## config.mk

```make
export PLATFORM = asap7
export DESIGN_NAME = gray_monitor
export DESIGN_NICKNAME = d
export VERILOG_FILES = /design/src/rtl/gray_pkg.sv /design/src/rtl/gray2bin.sv /design/src/rtl/gray_monitor.sv
export SDC_FILE = /design/constraint.sdc
export NUM_CORES = 1
export LEC_CHECK = 0
export ABC_CLOCK_PERIOD_IN_PS = 280
export BUFFER_PORTS_ARGS = -buffer_cell BUFx2_ASAP7_75t_R
export CAP_MARGIN = 20
export CORE_MARGIN = 1
export CORE_UTILIZATION = 49
export CORNER = TC
export DETAILED_ROUTE_END_ITERATION = 10
export PLACE_DENSITY_LB_ADDON = 0.1
export SLEW_MARGIN = 20
export SYNTH_ARGS = -nofsm -noshare
export SYNTH_HDL_FRONTEND = slang
export SYNTH_SLANG_ARGS = --single-unit
```

## constraint.sdc

```tcl
# times in ps, capacitances in fF
create_clock -name Clk -period 280 [get_ports Clk]
set_input_delay 14 -clock Clk [delete_from_list [all_inputs] [get_ports Clk]]
set_output_delay 14 -clock Clk [all_outputs]
set_load 1 [all_outputs]
```

## src/rtl/gray_pkg.sv

```systemverilog
// Shared types and default widths for the Gray-code receive path.
package gray_pkg;

    localparam int unsigned GRAY_WIDTH     = 3;
    localparam int unsigned WRAP_CNT_WIDTH = 8;

    typedef enum logic [1:0] {
        ST_UNLOCKED = 2'd0,
        ST_TRACK    = 2'd1,
        ST_FAULT    = 2'd2
    } mon_state_t;

    // Classification of one sampled step relative to the previous sample.
    typedef enum logic [1:0] {
        STEP_HOLD = 2'd0,
        STEP_FWD  = 2'd1,
        STEP_BAD  = 2'd2
    } step_t;

endpackage

```

## src/rtl/gray2bin.sv

```systemverilog
// Combinational Gray-to-binary decoder.
module gray2bin
    import gray_pkg::*;
#(
    parameter int unsigned WIDTH = GRAY_WIDTH
) (
    input  logic [WIDTH-1:0] gray,
    output logic [WIDTH-1:0] bin
);

    // Binary bit j is the XOR of all Gray bits from j upwards.
    always_comb begin
        bin = '0;
        for (int unsigned j = 0; j < WIDTH; j++) begin
            bin[j] = ^(gray >> j);
        end
    end

endmodule

```

## src/rtl/gray_monitor.sv

```systemverilog
// Samples a Gray-coded count, decodes it to binary, checks that every step is
// a legal single-bit forward move, counts wraps and flags illegal steps.
module gray_monitor
    import gray_pkg::*;
#(
    parameter int unsigned WIDTH     = GRAY_WIDTH,
    parameter int unsigned CNT_WIDTH = WRAP_CNT_WIDTH
) (
    input  logic                 Clk,
    input  logic                 Reset,
    input  logic                 Valid,
    input  logic [WIDTH-1:0]     GrayIn,
    input  logic                 Clr,
    output logic [WIDTH-1:0]     BinOut,
    output logic                 Wrap,
    output logic [CNT_WIDTH-1:0] WrapCount,
    output logic                 Locked,
    output logic                 Error
);

    mon_state_t           state;
    mon_state_t           state_nxt;
    step_t                step;

    logic [WIDTH-1:0]     prev_gray;
    logic [WIDTH-1:0]     bin_q;
    logic [WIDTH-1:0]     bin_in;
    logic [WIDTH-1:0]     diff;
    logic                 single_bit;
    logic                 at_max;
    logic                 wrap_q;
    logic                 error_q;
    logic [CNT_WIDTH-1:0] wrap_cnt_q;

    gray2bin #(
        .WIDTH(WIDTH)
    ) u_dec (
        .gray(GrayIn),
        .bin (bin_in)
    );

    // Classify the incoming sample against the last accepted one. While
    // tracking, bin_q always equals the decode of prev_gray, so it serves as
    // the previous binary value without a second decoder.
    always_comb begin
        diff       = prev_gray ^ GrayIn;
        single_bit = (diff != '0) && ((diff & (diff - WIDTH'(1))) == '0);
        at_max     = (bin_q == '1);
        step       = STEP_BAD;
        if (diff == '0) begin
            step = STEP_HOLD;
        end else if (single_bit && (bin_in == WIDTH'(bin_q + WIDTH'(1)))) begin
            step = STEP_FWD;
        end
    end

    // State register.
    always_ff @(posedge Clk) begin
        if (!Reset) begin
            state <= ST_UNLOCKED;
        end else begin
            state <= state_nxt;
        end
    end

    // Next-state logic: Clr overrides any sample.
    always_comb begin
        state_nxt = state;
        if (Clr) begin
            state_nxt = ST_UNLOCKED;
        end else if (Valid) begin
            case (state)
                ST_UNLOCKED: state_nxt = ST_TRACK;
                ST_TRACK:    if (step == STEP_BAD) state_nxt = ST_FAULT;
                ST_FAULT:    state_nxt = ST_FAULT;
                default:     state_nxt = ST_UNLOCKED;
            endcase
        end
    end

    // Output decode from state.
    always_comb begin
        Locked = (state == ST_TRACK);
    end

    // Datapath registers: reference sample, binary output, wrap and error.
    always_ff @(posedge Clk) begin
        if (!Reset) begin
            prev_gray  <= '0;
            bin_q      <= '0;
            wrap_q     <= 1'b0;
            error_q    <= 1'b0;
            wrap_cnt_q <= '0;
        end else if (Clr) begin
            wrap_q     <= 1'b0;
            error_q    <= 1'b0;
            wrap_cnt_q <= '0;
        end else begin
            wrap_q <= 1'b0;
            if (Valid) begin
                case (state)
                    ST_UNLOCKED: begin
                        prev_gray <= GrayIn;
                        bin_q     <= bin_in;
                    end
                    ST_TRACK: begin
                        if (step == STEP_FWD) begin
                            prev_gray <= GrayIn;
                            bin_q     <= bin_in;
                            if (at_max) begin
                                wrap_q <= 1'b1;
                                if (wrap_cnt_q != '1) begin
                                    wrap_cnt_q <= wrap_cnt_q + CNT_WIDTH'(1);
                                end
                            end
                        end else if (step == STEP_BAD) begin
                            prev_gray <= GrayIn;
                            bin_q     <= bin_in;
                            error_q   <= 1'b1;
                        end
                    end
                    ST_FAULT: begin
                        prev_gray <= GrayIn;
                        bin_q     <= bin_in;
                    end
                    default: begin
                        prev_gray <= prev_gray;
                    end
                endcase
            end
        end
    end

    assign BinOut    = bin_q;
    assign Wrap      = wrap_q;
    assign WrapCount = wrap_cnt_q;
    assign Error     = error_q;

endmodule

```

==> results of run 1 <==
## registers in the layout, indices dropped and copies added (netlist names)
register	flops
BinOut	2
Error	1
prev_gray	3
state	2
Wrap	1
WrapCount	8
## synth_stat cells, drive strengths merged (2+ instances only)
| library cell | count |
|---|---|
| XOR2 | 2 |
| BUF | 4 |
| NAND3 | 2 |
| AND4 | 2 |
| AO21 | 8 |
| OR4 | 3 |
| INV | 19 |
| AND2 | 4 |
| OA211 | 6 |
| OR2 | 2 |
| OA21 | 3 |
| AND3 | 9 |
| DFFHQN | 17 |
| XNOR2 | 3 |
| NOR2 | 6 |
| NAND2 | 9 |
| OR3 | 4 |
| AOI21 | 6 |
## cell type report
cell class	count	area, um2
Inverter	19	0.8456
Multi-Input combinational cell	74	7.946
Timing Repair Buffer	37	2.931
Tap cell	38	1.108
Clock buffer	4	0.2916
Fill cell	154	9.346
Sequential cell	17	4.957
## metal layers
metal,vias up,routed length [um]
M1,454,-
M2,584,100
M3,52,122
M4,13,26
M5,0,8
M6,0,0
M7,-,0
## worst register-to-register path: cells and delay by family, from the launching register on
| family | cells | stage delay [ps] |
|---|---|---|
| flip-flops | 1 | 63 |
| AND/OR/NAND/NOR | 4 | 137 |
| AO/OA/AOI/OAI | 1 | 25 |
| XOR/XNOR | 1 | 44 |
## power groups by stage
stage               logic [mW]  registers (mW)  clock network, mW
detailed placement      0.0305          0.0782                  0
global route            0.0324          0.0751             0.0399
global placement        0.0301          0.0781                  0
floorplan               0.0199          0.0792                  0
finish                  0.0310          0.0750             0.0369
CTS                     0.0312          0.0751             0.0376
## cells by family after synthesis
group,after synthesis,share of synthesized area (%)
flip-flops,17,34.91
AND/OR/NAND/NOR,42,29.06
AO/OA/AOI/OAI,26,20.43
XOR/XNOR,5,5.749
buffers and inverters,23,9.856
## layout by cell type (no fill, tap or decap), types with 2 or more instances in the layout
cell type / synthesis / routed
AO21x1: 8 / 8
OR4x1: 2 / 2
NAND2x1: 9 / 9
OR2x2: 2 / 2
AND4x1: 1 / 2
OA211x2: 6 / 6
XOR2x2: 2 / 2
BUFx2: 2 / 25
AND3x1: 6 / 6
NOR2x1: 6 / 6
INVx1: 18 / 18
AND3x2: 3 / 3
OA21x2: 3 / 3
OR3x1: 4 / 4
AOI21x1: 6 / 6
DFFHQNx1: 17 / 17
XNOR2x2: 2 / 2
AND2x2: 4 / 4
BUFx3: 0 / 16
## worst min-delay path by stage
stage,from,end,slack [ps],cells past startpoint
2_1_floorplan,Valid,state[1]$_SDFFE_PP0P_,30,2
3_3_place_gp,Valid,state[1]$_SDFFE_PP0P_,51,3
3_5_place_dp,Valid,state[1]$_SDFFE_PP0P_,53,3
4_1_cts,GrayIn[2],prev_gray[2]$_SDFFE_PN0P_,2,2
5_1_grt,GrayIn[2],prev_gray[2]$_SDFFE_PN0P_,0.4,2
6_report,GrayIn[2],prev_gray[2]$_SDFFE_PN0P_,3,2
## stage by stage
step | setup WS, ps | util [%]
after floorplan | -0.5355 | -
after global placement | -7.438 | 63.58
after detailed placement | -12.03 | 63.58
after CTS | 3.403 | 65.60
after global routing | -2.436 | 65.92
final | 3.326 | 65.92
## timing repair
| action | 4_1_cts | 5_1_grt |
|---|---|---|
| gates cloned | 1 | 0 |
| setup buffers | 1 | 1 |
| hold endpoints to repair | 2 | 0 |
| pin swaps | 2 | 4 |
| endpoints found under the setup margin | 4 | 3 |
| hold buffers | 1 | 0 |
==> summary.txt, run 1 <==
Status
  – Outcome: complete, no violations

Timing
  – Highest Clock Rate: about 3600 MHz
  – Worst Skew: 3.455 ps
  – Relative slew slack: 73.03%
  – Setup_tns: 0 ps
  – Final Max Slew Viols: 0
  – Post-layout min period: 276.7 ps
  – Worst Tran Pin Value: 86.29 ps
  – Final hold vios: 0
  – RSZ-0062 raised after global routing: yes
  – Hold Slack: about 2.8 ps
  – Setup violators final: 0
  – Final period util: 98.81%

Worst setup path
  – Critical-path cell with the highest stage delay: DFFHQNx1
  – Crit path from: prev_gray[1]$_SDFFE_PN0P_
  – Reg2Reg Setup Slack: 3 ps
  – Worst path cell trace: XNOR2x2, OR3x1, NOR2x1, AND4x2, AO21x1, AND3x2
  – R2R cell count: 6
  – Crit path buffers/inverters: 0
  – CP Max Fanout: 6
  – CP delay by family, top: simple AND/OR/NAND/NOR gates
  – Reg-to-Reg Start: prev_gray[1]$_SDFFE_PN0P_
  – Critical path launch point type: flip-flop
  – Setup crit end kind: flip-flop
  – Longest individual stage delay on the worst path: 63 ps
  – Worst path arrival time: 313 ps
  – WS Path Type: reg -> reg
  – Critical path destination: WrapCount[4]$_SDFFE_PP0P_
  – Worst Path Required: 316 ps
  – Levels on crit path: 6
  – Reg-to-Reg End: WrapCount[4]$_SDFFE_PP0P_

Placement
  – Post-DP HPWL: 205.5 um
  – Dpl cells: 181
  – Port bufs: 20
  – Placed Area: 17.44 um2
  – Routability cong.: ~0.50

CTS
  – CTS tree: done
  – CTS buffer count: 3
  – Clock transition at the registers of the reported paths: about 30 ps
  – CTS max path bufs: 2
  – Clk Latency, worst-skew pair: 45 ps
  – Clock root buffer: BUFx2
  – CTS sink count: 17
  – Resized cells post-CTS: 0
  – H-tree depth: 1

Final layout
  – Post-Layout Cell Count: 189
  – Layout cell share with drive strength beyond 1: around 45%
  – Post-layout instance area: 18.08 um2
  – # diodes: 0
  – Area Overhead vs Synth: 27.31%
  – Nets: 159

Logic synthesis
  – Synth Register Bits: 17
  – Synthesized area: 14.20 um2
  – Syn_nets: 120
  – Most used DFF post-synth: DFFHQNx1
  – Most area-hungry cell type in the Yosys netlist: DFFHQNx1
  – Netlist cell types: 30
  – Post-synth top area share: 34.91%
  – Synthesis Warnings: 1
  – Synth top area cells: DFFHQNx1, INVx1, NAND2x1
  – Syn_area_per_cell: around 0.13 um2
  – Post-synthesis cell count: 113
  – Async S/R FF share, synth: 0%
  – Seq/Total Area, Yosys: 34.91%

Route
  – Iter 0 DRT Violations: 22
  – Wire per inst: 1.365 um
  – Via count: about 1,100
  – DRC: 0
  – Vias per inst: between 5 and 6
  – Post-route ant nets: 0
  – TritonRoute pass-1 iters: 2
  – DRT Wirelength: 258 um

Floorplan
  – # rows: 19
  – Core box area: 27.43 um2
  – IO Pins: 21
  – Die Span Y: 7.383 um
  – Initial Util: between 50% and 60%
  – Die Area: 54.51 um2
  – Die Wd: 7.383 um

Worst hold path
  – Worst Hold Class: in -> reg

Power
  – Power Density: 7906 mW/mm2
  – Combinational power share: between 20 and 25%
  – Worst IR Drop VDD: 0.003691 V
  – Sw Ratio: 26.98%
  – Lkg Pwr: around 17 nW
  – Int Power: 104.4 uW
  – Share of power burned in registers: 52.5%
  – Switching pwr: 38.57 uW
  – Clock network power share: about a quarter
  – Total power: 142.9 uW

Global routing
  – Grt M3 use: between 10 and 15%
  – GR M4 Demand/Resource: 3.512%
  – M2 GRT Util: 13.92%
  – First-pass GRT wire length: approximately 440 um
  – Grt ovf: 0
  – Largest net degree at the start of global routing: 11
  – GRT Util Overall: under 10%
  – Global route hottest layer: M2
  – Vias in the first global route: 1,046

Job
  – Max-Cap Viols: 0
(Power assumes the default switching activity.)
==> run 2: changes to the inputs <==
--- a/config.mk
+++ b/config.mk
@@ -5,11 +5,11 @@
 export SDC_FILE = /design/constraint.sdc
 export NUM_CORES = 1
 export LEC_CHECK = 0
-export ABC_CLOCK_PERIOD_IN_PS = 280
+export ABC_CLOCK_PERIOD_IN_PS = 262
 export BUFFER_PORTS_ARGS = -buffer_cell BUFx2_ASAP7_75t_R
 export CAP_MARGIN = 20
 export CORE_MARGIN = 1
-export CORE_UTILIZATION = 49
+export CORE_UTILIZATION = 50
 export CORNER = TC
 export DETAILED_ROUTE_END_ITERATION = 10
 export PLACE_DENSITY_LB_ADDON = 0.1
==> constraint.sdc (replaced) <==
# times in ps, capacitances in fF
create_clock -name Clk -period 262 [get_ports Clk]
set_input_delay 13.1 -clock Clk [delete_from_list [all_inputs] [get_ports Clk]]
set_output_delay 13.1 -clock Clk [all_outputs]
set_load 1 [all_outputs]
==> run 2 against run 1 <==
The flow now finishes with violations (setup timing); worst setup slack worse by 3.8 ps; sequential share of layout area down 0.75 points; global-route usage is 0.31 points lower; routed wire length down 6.2%; utilization grew 2.6 points; critical endpoint is now WrapCount[5]$_SDFFE_PP0P_; highest routed layer unchanged.
==> summary.txt, run 2 (same netlist as run 1, synthesis figures left out) <==
CTS
  – CTS max path bufs: 2
  – Clock transition at the registers of the reported paths: 32 ps
  – Clk Latency, worst-skew pair: 45 ps
  – CTS tree: done
  – Clock root buffer: BUFx2
  – CTS sink count: 17
  – H-tree depth: 1
  – CTS buffer count: 3

Worst setup path
  – Levels on crit path: 6
  – Reg-to-Reg End: WrapCount[5]$_SDFFE_PP0P_
  – R2R cell count: 6
  – Worst path arrival time: 296 ps
  – Longest individual stage delay on the worst path: 61 ps
  – Critical path launch point type: flip-flop
  – Reg2Reg Setup Slack: -0.5 ps
  – Reg-to-Reg Start: prev_gray[1]$_SDFFE_PN0P_
  – CP delay by family, top: simple AND/OR/NAND/NOR gates
  – CP Max Fanout: 5
  – Critical-path cell with the highest stage delay: DFFHQNx1
  – Worst path cell trace: XNOR2x2, OR3x1, NOR2x1, AND4x2, AO21x1, AND3x2
  – Worst Path Required: between 200 and 300 ps
  – Setup crit end kind: flip-flop
  – WS Path Type: reg -> reg
  – Crit path buffers/inverters: 0

Final layout
  – Commonest non-fill, non-tap cell in the layout: BUFx2
  – Layout cell share with drive strength beyond 1: between 40% and 50%
  – Post-layout instance area: between 15 and 20 um2
  – Util after Layout: 68.47%
  – Post-Layout Cell Count: 193
  – # diodes: 0
  – Layout fillers: 170
  – Area Overhead vs Synth: 30.90%
  – Nets: roughly 160
  – Commonest non-fill, non-tap cells in the layout: BUFx2, BUFx3, DFFHQNx1, INVx1, NAND2x1
  – Largest register FFs: 8

Route
  – TritonRoute pass-1 iters: 2
  – Iter 0 DRT Violations: 11
  – DRT Wirelength: 242 um
  – M4 routed WL: 13 um
  – Vias per inst: 5.767
  – Wire per inst: about 1.3 um
  – Via count: about 1,100
  – DRC: 0
  – Post-route ant nets: 0
  – Wire length on M2: 88 um
  – WL M3: roughly 130 um

Timing
  – Worst Tran Pin Value: 48.67 ps
  – Hold Slack: 9.366 ps
  – Setup_tns: -0.4974 ps
  – Setup violators final: 1
  – RSZ-0062 raised after global routing: yes
  – Post-layout min period: 262.5 ps
  – Setup WS post-layout: -0.4974 ps
  – Final period util: 100.2%
  – Highest Clock Rate: 3810 MHz
  – Relative slew slack: between 80 and 90%
  – Final hold vios: 0
  – Worst Skew: 3.531 ps
  – Final Max Slew Viols: 0

Floorplan
  – IO Pins: 21
  – Initial Util: 52.31%
  – Die Area: 53.71 um2
  – Die Wd: 7.329 um
  – Die Span Y: 7.329 um
  – # rows: 19
  – Core box area: 27.15 um2

Status
  – Failing checks: setup timing
  – Outcome: finished, violations left

Global routing
  – GRT Util Overall: 6.185%
  – First-pass GRT wire length: 420 um
  – Vias in the first global route: 1,122
  – Largest net degree at the start of global routing: 11
  – Grt ovf: 0

Worst hold path
  – Worst Hold Class: in -> reg
  – Min-Delay Startpoint: Reset
  – Worst Hold Path Cells: 3
  – Hold Path End: state[1]$_SDFFE_PP0P_

Placement
  – Placed Area: 17.79 um2
  – Dpl cells: 185
  – Post-DP HPWL: approximately 190 um
  – Placement Setup Slack: -22.83 ps
  – Routability cong.: between 0.4 and 0.5
  – Port bufs: 20

Job
  – Max-Cap Viols: 0

Power
  – Total power: 167.8 uW
  – Worst IR Drop VDD: roughly 0.0048 V
  – Lkg Pwr: 17.43 nW
  – Power Density: 9025 mW/mm2
run 2: routing by layer:
metal / share of wire, % / up-vias / GRT usage [%]
M1: - / 462 / -
M2: 36 / 594 / 11.40
M3: 52 / 39 / 13.66
M4: 5.4 / 18 / 2.013
M5: 6.2 / 0 / 2.963
M6: 0 / 0 / 0
M7: 0 / - / 0
run 2: worst min-delay path, stage by stage:
cell	delay (ps)
BUFx2	22
NAND2x1	24
AOI21x1	12
run 2: area by class of cell:
| cell class | count | area, um2 | share of cell area [%] |
|---|---|---|---|
| repair buffers | 41 | 3.266 | 17.57 |
| clock buffers | 4 | 0.4228 | 2.275 |
| well taps | 38 | 1.108 | 5.961 |
| multi-input cells | 74 | 7.975 | 42.90 |
| flip-flops and latches | 17 | 4.957 | 26.67 |
| inverters | 19 | 0.8602 | 4.627 |
run 2: where the power goes:
| group | internal (mW) | switching, mW |
|---|---|---|
| sequential | 0.0787 | 0.00139 |
| clock | 0.0278 | 0.0251 |
| combinational | 0.0185 | 0.0163 |
run 2: worst max-delay path by stage:
stage,start,end,slack [ps]
final,prev_gray[1]$_SDFFE_PN0P_,WrapCount[5]$_SDFFE_PP0P_,-0.5
after global placement,prev_gray[1]$_SDFFE_PN0P_,WrapCount[2]$_SDFFE_PP0P_,-19
after detailed placement,prev_gray[1]$_SDFFE_PN0P_,WrapCount[5]$_SDFFE_PP0P_,-23
after floorplan,WrapCount[3]$_SDFFE_PP0P_,WrapCount[5]$_SDFFE_PP0P_,-19
after global routing,WrapCount[2]$_SDFFE_PP0P_,WrapCount[5]$_SDFFE_PP0P_,-8
after CTS,prev_gray[1]$_SDFFE_PN0P_,WrapCount[5]$_SDFFE_PP0P_,-2
run 2: repair_timing:
item | CTS | global route
pin swaps | 10 | 8
cloned | 1 | 0
setup buffers | 1 | 1
endpoints found under the setup margin | 6 | 12
resized for setup | 1 | 2
hold buffers | 2 | 0
endpoints found under the hold margin | 3 | 0
